## src/rtl/ir_multi_detect_if.sv

```systemverilog
// Handshake/data bundle between adc_control, the IR line detector and the LED/steering logic.
interface ir_multi_detect_if #(
   parameter int NCH = 3,
   parameter int DW  = 12
);
   localparam int ACW = $clog2(NCH+1);

   logic              enable;
   logic              sample_valid;
   logic [NCH*DW-1:0] sample_data;
   logic [DW-1:0]     thr_hi;
   logic [DW-1:0]     thr_lo;
   logic [NCH-1:0]    det;
   logic              det_change;
   logic [ACW-1:0]    active_cnt;

   modport master (
      output enable, sample_valid, sample_data, thr_hi, thr_lo,
      input  det, det_change, active_cnt
   );

   modport slave (
      input  enable, sample_valid, sample_data, thr_hi, thr_lo,
      output det, det_change, active_cnt
   );
endinterface

```

## src/rtl/ir_multi_detect.sv

```systemverilog
// Per-channel hysteresis + debounce line detector with a shared change pulse and active count.
// One ir_ch lane per channel; the top only merges flip strobes and counts set bits.
module ir_ch #(
   parameter int DW      = 12,
   parameter int DEB_CNT = 4,
   parameter int CNTW    = 3
) (
   input  logic          clk_50,
   input  logic          rst_n,
   input  logic          enable,
   input  logic          sample_valid,
   input  logic [DW-1:0] s,
   input  logic [DW-1:0] thr_hi,
   input  logic [DW-1:0] thr_lo,
   output logic          det,
   output logic          flip
);
   localparam logic [CNTW-1:0] CNT_LAST = CNTW'(DEB_CNT-1);

   logic            det_q, det_d;
   logic [CNTW-1:0] cnt_q, cnt_d;
   logic            disagree;

   always_comb begin
      det_d    = det_q;
      cnt_d    = cnt_q;
      flip     = 1'b0;
      // Evidence only counts when it argues against the current state.
      disagree = det_q ? (s < thr_lo) : (s > thr_hi);
      if (!enable) begin
         cnt_d = '0;
      end else if (sample_valid) begin
         if (!disagree) begin
            cnt_d = '0;
         end else if (cnt_q == CNT_LAST) begin
            det_d = ~det_q;
            cnt_d = '0;
            flip  = 1'b1;
         end else begin
            cnt_d = cnt_q + CNTW'(1);
         end
      end
   end

   always_ff @(posedge clk_50 or negedge rst_n) begin
      if (!rst_n) begin
         det_q <= 1'b0;
         cnt_q <= '0;
      end else begin
         det_q <= det_d;
         cnt_q <= cnt_d;
      end
   end

   assign det = det_q;
endmodule

module ir_multi_detect #(
   parameter int NCH     = 3,
   parameter int DW      = 12,
   parameter int DEB_CNT = 4,
   parameter int CNTW    = $clog2(DEB_CNT+1)
) (
   input logic              clk_50,
   input logic              rst_n,
   ir_multi_detect_if.slave bus
);
   localparam int ACW = $clog2(NCH+1);

   logic [NCH-1:0] det;
   logic [NCH-1:0] flip;
   logic           det_change_q, det_change_d;
   logic [ACW-1:0] active_cnt;

   for (genvar i = 0; i < NCH; i++) begin : g_ch
      ir_ch #(
         .DW      (DW),
         .DEB_CNT (DEB_CNT),
         .CNTW    (CNTW)
      ) u_ch (
         .clk_50       (clk_50),
         .rst_n        (rst_n),
         .enable       (bus.enable),
         .sample_valid (bus.sample_valid),
         .s            (bus.sample_data[i*DW +: DW]),
         .thr_hi       (bus.thr_hi),
         .thr_lo       (bus.thr_lo),
         .det          (det[i]),
         .flip         (flip[i])
      );
   end

   // Lanes already suppress flips when disabled or idle, so OR-ing them is enough.
   always_comb begin
      det_change_d = |flip;
   end

   always_ff @(posedge clk_50 or negedge rst_n) begin
      if (!rst_n) det_change_q <= 1'b0;
      else        det_change_q <= det_change_d;
   end

   always_comb begin
      active_cnt = '0;
      for (int i = 0; i < NCH; i++) active_cnt = active_cnt + ACW'(det[i]);
   end

   assign bus.det        = det;
   assign bus.det_change = det_change_q;
   assign bus.active_cnt = active_cnt;
endmodule

```

## src/flat_wrapper.sv

```systemverilog
// flat-port wrapper written by rule: the top's interface ports become plain ports
module ir_multi_detect_flat 
#(
   parameter int NCH     = 3,
   parameter int DW      = 12,
   parameter int DEB_CNT = 4,
   parameter int CNTW    = $clog2(DEB_CNT+1)
)
  (clk_50, rst_n, bus_enable, bus_sample_valid, bus_sample_data, bus_thr_hi, bus_thr_lo, bus_det, bus_det_change, bus_active_cnt);
  ir_multi_detect_if #(.NCH(NCH), .DW(DW)) bus_i ();
  input logic clk_50;
  input logic rst_n;
  input wire logic [$bits(bus_i.enable)-1:0] bus_enable;
  input wire logic [$bits(bus_i.sample_valid)-1:0] bus_sample_valid;
  input wire logic [$bits(bus_i.sample_data)-1:0] bus_sample_data;
  input wire logic [$bits(bus_i.thr_hi)-1:0] bus_thr_hi;
  input wire logic [$bits(bus_i.thr_lo)-1:0] bus_thr_lo;
  output wire logic [$bits(bus_i.det)-1:0] bus_det;
  output wire logic [$bits(bus_i.det_change)-1:0] bus_det_change;
  output wire logic [$bits(bus_i.active_cnt)-1:0] bus_active_cnt;
  assign bus_i.enable = bus_enable;
  assign bus_i.sample_valid = bus_sample_valid;
  assign bus_i.sample_data = bus_sample_data;
  assign bus_i.thr_hi = bus_thr_hi;
  assign bus_i.thr_lo = bus_thr_lo;
  assign bus_det = bus_i.det;
  assign bus_det_change = bus_i.det_change;
  assign bus_active_cnt = bus_i.active_cnt;
  ir_multi_detect #(.NCH(NCH), .DW(DW), .DEB_CNT(DEB_CNT), .CNTW(CNTW)) u_core (.clk_50(clk_50), .rst_n(rst_n), .bus(bus_i));
endmodule
```

## config.mk

```make
export PLATFORM = ihp-sg13g2
export DESIGN_NAME = ir_multi_detect_flat
export DESIGN_NICKNAME = d
export VERILOG_FILES = /design/src/rtl/ir_multi_detect_if.sv /design/src/rtl/ir_multi_detect.sv /design/src/flat_wrapper.sv
export SDC_FILE = /design/constraint.sdc
export NUM_CORES = 1
export LEC_CHECK = 0
export ABC_AREA = 1
export BUFFER_PORTS_ARGS = -buffer_cell sg13g2_buf_2
export CORE_ASPECT_RATIO = 1.25
export CORE_UTILIZATION = 25
export DETAILED_ROUTE_END_ITERATION = 16
export SKIP_CTS_REPAIR_TIMING = 1
export SLEW_MARGIN = 5
export SYNTH_ARGS = -nofsm -noshare
export SYNTH_HDL_FRONTEND = slang
export SYNTH_SLANG_ARGS = --single-unit
```

## constraint.sdc

```tcl
create_clock -name clk_50 -period 1.2 [get_ports clk_50]
set_input_delay 0.06 -clock clk_50 [delete_from_list [all_inputs] [get_ports clk_50]]
set_output_delay 0.06 -clock clk_50 [all_outputs]
set_load 0.01 [all_outputs]
```

==> results.toml, run 1 <==
[drt]
firstDrtPassIters = 4
drc = 0
ant_nets = 0
drt_iter0_drc = 177
vias_per_cell = 5.34
vias = 2730
wl_per_cell_microns = 19.4
wirelength_microns = 9930

[finish]
multi_input_area_sq_um = 2450
fin_cells = 511
seq_area_sq_um = 637
syn_to_final_growth_pct = 40.3
fin_area_sq_um = 4820
num-nets-final = 576
n_antenna_cell = 0
nFillCells = 952
drive_gt1_share_pct = 22.3
final_util_pct = 36.0

[grt]
grt_pass1_vias = 2696
antenna_found_initial = 0
grt_overflow = 0
grt_pass1_wl_microns = 15800
grtUsageTotal_pct = 5.73
grt_max_degree = 8

[synth]
synth.top_cell.area_share_pct = 18.5
netlist_instances = 357
avgSynthCellArea_sq_um = 9.62
yosysTopAreaCell = "dfrbpq_1"
syn-num-nets = 421
syn_area_sq_um = 3430
ys_ff_latch = 13
seq_area_frac_synth_pct = 18.5
yosys_warnings = 1
synth.distinct_cells = 26
synth.area.top_cells = "dfrbpq_1, nand2_1, nor2_1"

[hold_path]
hp-class = "in -> reg"

[setup_path]
arrival_ns = 1.16
worst_setup_path_end_kind = "flop"
path_cells = "buf_2, buf_1, nor2_1, nand3b_1, nor2_1, o21ai_1, nand2b_2, buf_1, or2_1, nand3_1, nand2_2, nand2b_2, xnor2_1"
crit_type = "in -> reg"
worstPathMaxFanout = 4
worstPathRequired_ns = 1.26
start_kind = "input pin"
crit_slowest_cell = "nand2b_2"
cpPeakStageDelay_ns = 0.13

[sta]
relSlewSlack_pct = 91.9
period_minus_slack_ns = 1.10
hold_violations = 0
slew_violations = 0
period_share_pct = 91.6
tightest_slew_ns = 0.202
finClkSkew_ns = 0.00744
finalWorstSetupSlack_ns = 0.100
drv_fanout = 0
fmax_ghz = 0.909
tns_ns = 0
setup_viol = 0

[floorplan]
dieArea_sq_um = 23200
start_util_pct = 25.7
ios = 70
die_width_microns = 140
core_region_area_sq_um = 13400
die_y_microns = 166
nWellTaps = 0
rows = 34

[power_and_ir_drop]
power.switching_w = 0.000526
clockPowerShare_pct = 11.4
peakVddDrop_v = 0.00644
p_seq_share_pct = 46.0
pwr-share-comb_pct = 42.6
netSwitchingFraction_pct = 32.2
pwr_density_cell_nw_per_um2 = 339
leakage_nw = 547
power.internal_w = 0.00111

[placed_design]
post-dp-hpwl_microns = 8940
placed_cell_area_sq_um = 4630
place_congestion = 0.506
numPlacedInstances = 504
portBuffers = 69
pre_cts_slack_ns = -0.135

[clock_tree]
root_buffer = "buf_4"
cts_tree = "built"
clock_latency_ns = 0.18
htree_levels = 1
numCtsBuffers = 3
cts.sinks = 13
clock_path_buffers = 2
path_clk_slew_ns = 0.05

[outcome]
status = "completed"

[job]
maxCapViolCount = 0
==> layout by cell type, fill, tap and decap left out, types with 2 or more instances in the layout <==
master | netlist | routed
xnor2_1 | 4 | 4
nor2_2 | 0 | 5
inv_4 | 4 | 5
a21oi_2 | 3 | 6
inv_2 | 3 | 4
nand2b_1 | 8 | 7
nand2_1 | 71 | 58
nor2b_1 | 13 | 13
nand3_1 | 11 | 11
nor3_1 | 11 | 10
nand2_2 | 2 | 15
buf_2 | 0 | 71
nand3b_1 | 4 | 4
buf_4 | 0 | 3
inv_1 | 65 | 64
o21ai_1 | 14 | 14
dfrbpq_1 | 13 | 13
a21oi_1 | 29 | 26
nor4_1 | 6 | 6
nand2b_2 | 1 | 2
nand4_1 | 6 | 6
a22oi_1 | 25 | 25
nor2_1 | 56 | 51
nor3_2 | 1 | 2
buf_1 | 3 | 81
==> metrics by stage <==
stage	hold WS (ns)	total power, W
3_3_place_gp	0.257	0.00140
5_1_grt	0.106	0.00175
2_1_floorplan	0.157	0.00111
6_report	0.0847	0.00163
3_5_place_dp	0.261	0.00141
4_1_cts	0.0922	0.00160
==> flip-flops by register name, summed over array words and instances, names as in the netlist <==
| register | flops |
|---|---|
| u_core.bus.det_change | 1 |
| u_core.g_ch.u_ch.cnt_q | 9 |
| u_core.g_ch.u_ch.det | 3 |
==> Yosys cell counts <==
| master | count |
|---|---|
| nand2b_2 | 1 |
| buf_1 | 3 |
| inv_1 | 65 |
| nand2_2 | 2 |
| nor3_2 | 1 |
| a21oi_2 | 3 |
| nand2b_1 | 8 |
| xor2_1 | 1 |
| nor4_1 | 6 |
| o21ai_1 | 14 |
| a21oi_1 | 29 |
| xnor2_1 | 4 |
| nor2b_1 | 13 |
| nand3_1 | 11 |
| dfrbpq_1 | 13 |
| and2_1 | 1 |
| nand4_1 | 6 |
| nand3b_1 | 4 |
| a221oi_1 | 1 |
| or2_1 | 1 |
| inv_2 | 3 |
| nor3_1 | 11 |
| inv_4 | 4 |
| nand2_1 | 71 |
| a22oi_1 | 25 |
| nor2_1 | 56 |
==> worst max-delay path: cells and delay by family <==
| family | cells | cell delay [ns] |
|---|---|---|
| xor gates and xnor gates | 1 | 0.08 |
| and+or+nand+nor | 8 | 0.68 |
| buffers and inverters | 3 | 0.24 |
| AOI/OAI and AO/OA | 1 | 0.09 |
==> layer usage <==
metal   global-route usage, %  wire (microns)
Metal2                   16.2            5830
Metal3                   7.65            3690
Metal4                 0.0980             412
Metal5                      0               0
==> final timing paths <==
check | start | endpoint | slack, ns | depth (start not counted)
setup / recovery | bus_thr_hi[10] | u_core.g_ch[2].u_ch.det | 0.10 | 13
hold / removal | bus_sample_valid | u_core.g_ch[0].u_ch.cnt_q[0] | 0.08 | 3
setup reg to reg | u_core.g_ch[1].u_ch.det | u_core.g_ch[1].u_ch.cnt_q[2] | 0.27 | 7
hold reg to reg | u_core.g_ch[1].u_ch.cnt_q[2] | u_core.g_ch[1].u_ch.cnt_q[2] | 0.27 | 2
max in group asynchronous | rst_n | u_core.g_ch[1].u_ch.det | 0.81 | 2
min in group asynchronous | rst_n | u_core.g_ch[2].u_ch.cnt_q[1] | 0.11 | 1
==> kinds of logic (layout without fill, tap and decap cells) <==
| group | Yosys count | after routing | share of synthesized area [%] |
|---|---|---|---|
| AOI/OAI and AO/OA | 72 | 72 | 21.0 |
| and+or+nand+nor | 192 | 192 | 45.5 |
| xor gates and xnor gates | 5 | 5 | 2.11 |
| DFF | 13 | 13 | 18.5 |
| buffers and inverters | 75 | 229 | 12.8 |
==> power by group through the flow <==
| stage | Sequential (W) | Combinational, W | Clock [W] |
|---|---|---|---|
| after floorplan | 0.000744 | 0.000362 | 0 |
| after global placement | 0.000756 | 0.000641 | 0 |
| after detailed placement | 0.000760 | 0.000653 | 0 |
| after CTS | 0.000751 | 0.000657 | 0.000191 |
| after global routing | 0.000759 | 0.000782 | 0.000210 |
| final | 0.000751 | 0.000695 | 0.000187 |
==> cell type report <==
class                           count  share of cell area (%)
Sequential cell                    13                    13.2
Clock inverter                      1                   0.113
Clock buffer                        3                   0.904
Multi-Input combinational cell    269                    50.9
Inverter                           72                    8.85
Timing Repair Buffer              153                    26.1
Power figures use the tool's default switching activity.
==> run 2: changes to the inputs <==
--- a/config.mk
+++ b/config.mk
@@ -5,7 +5,7 @@
 export SDC_FILE = /design/constraint.sdc
 export NUM_CORES = 1
 export LEC_CHECK = 0
-export ABC_AREA = 1
+export ABC_AREA = 0
 export BUFFER_PORTS_ARGS = -buffer_cell sg13g2_buf_2
 export CORE_ASPECT_RATIO = 1.25
 export CORE_UTILIZATION = 25
==> results.toml, run 2 <==
[synth]
synthTopCellsByCount = "inv_1, o21ai_1, nand2_1, nand2b_1, a21oi_1"
yosysTopAreaCell = "dfrbpq_1"
ys_ff_latch = 13
yosys_warnings = 1
avgSynthCellArea_sq_um = 10.9
netlist_instances = 378
synth_flop_cell = "dfrbpq_1"
seq_area_frac_synth_pct = 15.5
syn_area_sq_um = 4120
synth.distinct_cells = 32
syn-num-nets = 442
synth.area.top_cells = "dfrbpq_1, o21ai_1, nand2_1"
synth.top_cell.area_share_pct = 15.5

[setup_path]
worst_setup_path_end_kind = "flop"
worstReg2RegStart = "u_core.g_ch[0].u_ch.det"
arrival_ns = 1.33
r2r_slack_ns = 0.18
r2r-end = "u_core.g_ch[0].u_ch.cnt_q[0]"
crit_type = "in -> reg"
worstPathRequired_ns = 1.21
worstPathMaxFanout = 3
r2r_cells = 5
start_kind = "input pin"

[drt]
wl_per_cell_microns = 22.2
vias = 3164
firstDrtPassIters = 4
drt_iter0_drc = 216
drc = 0
vias_per_cell = 5.70
ant_nets = 0
wirelength_microns = 12300

[power_and_ir_drop]
clockPowerShare_pct = 18.8
power.switching_w = 0.000453
leakage_nw = 654
pwr-share-comb_pct = 41.8
netSwitchingFraction_pct = 29.0
pwr_density_cell_nw_per_um2 = 269
power.internal_w = 0.00111
power.total_w = 0.00156
p_seq_share_pct = 39.5
peakVddDrop_v = 0.00832

[finish]
largest_reg_flops = 9
syn_to_final_growth_pct = 41.0
n_antenna_cell = 0
regMostFlops = "u_core.g_ch.u_ch.cnt_q"
final_cell_mix = "buf_1, buf_2, inv_1, o21ai_1, nand2_1"
multi_input_area_sq_um = 3090
num-nets-final = 620
drive_gt1_share_pct = 21.3
mostFrequentLayoutCell = "buf_1"
seq_area_sq_um = 637
nFillCells = 1125

[placed_design]
portBuffers = 69
post-dp-hpwl_microns = 10700
place_congestion = 0.548

[sta]
rsz0062_at_grt = "yes"
whs_ns = 0.152
relSlewSlack_pct = 88.0
tns_ns = -0.836
slew_violations = 0
hold_violations = 0
setup_viol = 9
period_minus_slack_ns = 1.33
period_share_pct = 111
drv_fanout = 0
fmax_ghz = 0.754
finClkSkew_ns = 0.000662
finalWorstSetupSlack_ns = -0.127
tightest_slew_ns = 0.301

[floorplan]
dieArea_sq_um = 26700
rows = 37
ios = 70
nWellTaps = 0
core_region_area_sq_um = 16000
start_util_pct = 25.8
die_y_microns = 178
die_width_microns = 150

[grt]
gr-usage-metal4_pct = 0.513
use_metal3_pct = 8.49
antenna_found_initial = 0
grt_busiest_layer = "Metal2"
grt_max_degree = 9
gr-usage-metal2_pct = 16.1
grt_pass1_wl_microns = 18900
grt_overflow = 0
grt_pass1_vias = 3097
grtUsageTotal_pct = 6.07

[clock_tree]
root_buffer = "buf_8"
cts.sinks = 13
htree_levels = 1
cts_tree = "built"
path_clk_slew_ns = 0.03
clock_path_buffers = 2
numCtsBuffers = 3
clock_latency_ns = 0.13

[hold_path]
hp-class = "in -> async"

[outcome]
violations = "negative setup slack"
status = "finished, violations left"

[job]
maxCapViolCount = 0
==> run 2: cell types whose count changed in the layout (fill, tap and decap cells not counted), sizes merged, moves of 5 or more <==
| cell | before | now |
|---|---|---|
| xor2 | 1 | 8 |
| nand2 | 73 | 38 |
| and2 | 1 | 6 |
| o21ai | 14 | 44 |
| xnor2 | 4 | 19 |
| inv | 73 | 46 |
| a221oi | 1 | 14 |
| or2 | 1 | 6 |
| buf | 156 | 196 |
| nor2 | 56 | 21 |
| nand2b | 9 | 29 |
==> run 2: cell type report <==
cell class / instances / share of cell area, %
multi-input cells: 300 / 53.2
repair buffers: 193 / 30.2
flip-flops and latches: 13 / 11.0
clock inverters: 1 / 0.0938
inverters: 45 / 4.28
clock buffers: 3 / 1.22
==> run 2: worst max path at each step <==
stage / endpoint / slack (ns) / from / depth (start not counted)
after floorplan: u_core.bus.det_change / -0.02 / bus_thr_hi[7] / 9
after global placement: u_core.g_ch[2].u_ch.cnt_q[2] / -0.30 / bus_sample_data[29] / 10
after detailed placement: u_core.g_ch[2].u_ch.cnt_q[2] / -0.39 / bus_sample_data[29] / 10
after CTS: u_core.g_ch[2].u_ch.cnt_q[2] / -0.24 / bus_sample_data[29] / 10
after global routing: u_core.g_ch[2].u_ch.cnt_q[2] / -0.24 / bus_sample_data[29] / 12
final: u_core.g_ch[0].u_ch.cnt_q[1] / -0.13 / bus_thr_hi[6] / 12
==> run 2: cells by family (layout without fill, tap and decap cells) <==
group,count (synthesis),after routing,synth area share [%]
buffers and inverters,65,242,11.6
xor gates and xnor gates,27,27,9.53
AOI/OAI and AO/OA,113,113,28.3
and+or+nand+nor,160,160,35.1
DFF,13,13,15.5
==> run 2: worst max-delay path, stage by stage <==
cell and delay (ns):
buf_16 0.06, xnor2_1 0.08, nand4_1 0.12, buf_2 0.11, nor4_2 0.16, a221oi_1 0.13
buf_2 0.11, nor4_2 0.15, buf_2 0.15, nor2_2 0.04, o21ai_1 0.10, o21ai_1 0.06
==> run 2: metal layers <==
layer / wire length, microns / up-vias
Metal4: 822 / 0
Metal2: 6670 / 1386
Metal1: - / 1670
Metal5: 0 / -
Metal3: 4800 / 108
==> run 2: power groups by stage <==
stage / registers, W / clock network, W / logic (W)
2_1_floorplan: 0.000616 / 0 / 0.000328
3_3_place_gp: 0.000620 / 0 / 0.000576
3_5_place_dp: 0.000621 / 0 / 0.000588
4_1_cts: 0.000615 / 0.000303 / 0.000591
5_1_grt: 0.000618 / 0.000318 / 0.000722
6_report: 0.000616 / 0.000293 / 0.000652
==> run 2: metrics by stage <==
step	instance area [sq um]	util (%)	std cells	setup slack (ns)
floorplan	4140	-	378	-0.0235
global placement	5370	33.6	543	-0.296
detailed placement	5370	33.6	543	-0.385
CTS	5450	34.1	547	-0.242
global route	5800	36.3	555	-0.237
finish	5800	36.3	555	-0.127
==> run 3: changes to the inputs <==
--- a/config.mk
+++ b/config.mk
@@ -10,8 +10,9 @@
 export CORE_ASPECT_RATIO = 1.25
 export CORE_UTILIZATION = 25
 export DETAILED_ROUTE_END_ITERATION = 16
+export MAX_ROUTING_LAYER = Metal4
 export SKIP_CTS_REPAIR_TIMING = 1
-export SLEW_MARGIN = 5
+export SLEW_MARGIN = 40
 export SYNTH_ARGS = -nofsm -noshare
 export SYNTH_HDL_FRONTEND = slang
 export SYNTH_SLANG_ARGS = --single-unit
==> results.toml, run 3 (same netlist as run 2, synthesis figures left out) <==
[outcome]
status = "finished, violations left"
violations = "negative setup slack"

[placed_design]
numPlacedInstances = 543
post-dp-hpwl_microns = 10700
place_congestion = 0.684
placed_cell_area_sq_um = 5370
portBuffers = 69

[setup_path]
crit_type = "in -> reg"
worst_setup_path_end_kind = "flop"
worstReg2RegStart = "u_core.g_ch[0].u_ch.det"
worstPathMaxFanout = 3
path_cells = "buf_2, inv_1, a221oi_1, buf_2, and3_2, a221oi_1, or2_1, a221oi_1, buf_2, o21ai_1, a21oi_2, o21ai_1"
cpPeakStageDelay_ns = 0.15
arrival_ns = 1.33
r2r-end = "u_core.bus.det_change"
worstPathRequired_ns = 1.21
crit_slowest_cell = "and3_2"
r2r_slack_ns = 0.19
start_kind = "input pin"
r2r_cells = 6

[sta]
fmax_ghz = 0.755
finalWorstSetupSlack_ns = -0.124
tightest_slew_ns = 0.303
relSlewSlack_pct = 87.9
finClkSkew_ns = 0.000289
slew_violations = 0
period_share_pct = 110
hold_violations = 0
period_minus_slack_ns = 1.32
whs_ns = 0.150
setup_viol = 9
drv_fanout = 0
rsz0062_at_grt = "yes"

[clock_tree]
clock_path_buffers = 2
root_buffer = "buf_8"
path_clk_slew_ns = 0.03
htree_levels = 1
clock_latency_ns = 0.13
cts_tree = "built"
cts.sinks = 13
numCtsBuffers = 3

[floorplan]
core_region_area_sq_um = 16000
nWellTaps = 0
start_util_pct = 25.8
die_y_microns = 178
ios = 70
rows = 37
die_width_microns = 150
dieArea_sq_um = 26700

[power_and_ir_drop]
leakage_nw = 654
peakVddDrop_v = 0.00829
pwr_density_cell_nw_per_um2 = 269

[grt]
grt_pass1_wl_microns = 19000
grt_pass1_vias = 3104
grt_max_degree = 9
grt_overflow = 0
grtUsageTotal_pct = 8.40
antenna_found_initial = 0

[finish]
regMostFlops = "u_core.g_ch.u_ch.cnt_q"
n_antenna_cell = 0
multi_input_area_sq_um = 3090
syn_to_final_growth_pct = 41.0
largest_reg_flops = 9
final_cell_mix = "buf_1, buf_2, inv_1, o21ai_1, nand2_1"
fin_cells = 555
final_util_pct = 36.3
mostFrequentLayoutCell = "buf_1"
nFillCells = 1125
drive_gt1_share_pct = 21.3
fin_area_sq_um = 5800
num-nets-final = 620
seq_area_sq_um = 637

[drt]
drc = 0
wirelength_microns = 12300
vias = 3188
metal2Wirelength_microns = 6680
ant_nets = 0
wl_metal4_microns = 836
routed-wl-metal3_microns = 4790
vias_per_cell = 5.74
firstDrtPassIters = 4
wl_per_cell_microns = 22.2
drt_iter0_drc = 204

[job]
maxCapViolCount = 0

[hold_path]
hp-class = "in -> async"
## run 3: how the worst max path moves through the flow
stage                              from                           end  cells after the start
global route        bus_sample_data[29]  u_core.g_ch[2].u_ch.cnt_q[2]                     12
floorplan                 bus_thr_hi[7]         u_core.bus.det_change                      9
global placement    bus_sample_data[29]  u_core.g_ch[2].u_ch.cnt_q[2]                     10
finish              bus_sample_data[30]  u_core.g_ch[2].u_ch.cnt_q[2]                     12
detailed placement  bus_sample_data[29]  u_core.g_ch[2].u_ch.cnt_q[2]                     10
CTS                 bus_sample_data[29]  u_core.g_ch[2].u_ch.cnt_q[2]                     10
## run 3: area by class of cell
class / count / area share, %
Inverter: 45 / 4.28
Clock inverter: 1 / 0.0938
Clock buffer: 3 / 1.22
Sequential cell: 13 / 11.0
Timing Repair Buffer: 193 / 30.2
Multi-Input combinational cell: 300 / 53.2
## run 3: routing by layer
| layer | vias to the layer above | share of wire (%) | global-route usage (%) |
|---|---|---|---|
| Metal1 | 1668 | - | - |
| Metal2 | 1397 | 54 | 16.1 |
| Metal3 | 123 | 39 | 8.48 |
| Metal4 | 0 | 6.8 | 0.581 |
| Metal5 | - | 0 | - |
## run 3: metrics by stage
| stage | setup slack [ns] | TNS, ns | total power, W |
|---|---|---|---|
| detailed placement | -0.385 | -3.07 | 0.00121 |
| finish | -0.124 | -0.872 | 0.00156 |
| global route | -0.237 | -1.72 | 0.00166 |
| floorplan | -0.0235 | -0.101 | 0.000944 |
| global placement | -0.296 | -2.33 | 0.00120 |
| CTS | -0.242 | -1.40 | 0.00151 |
## run 3: where the power goes
part	switching (W)	total [W]	internal (W)
logic	0.000334	0.000652	0.000318
registers	0.0000146	0.000616	0.000602
clock network	0.000104	0.000291	0.000187
## run 3: worst max-delay path: cells and delay by family
family / cells / cell delay, ns
AO/OA/AOI/OAI: 6 / 0.64
buffers and inverters: 4 / 0.34
AND/OR/NAND/NOR: 2 / 0.28
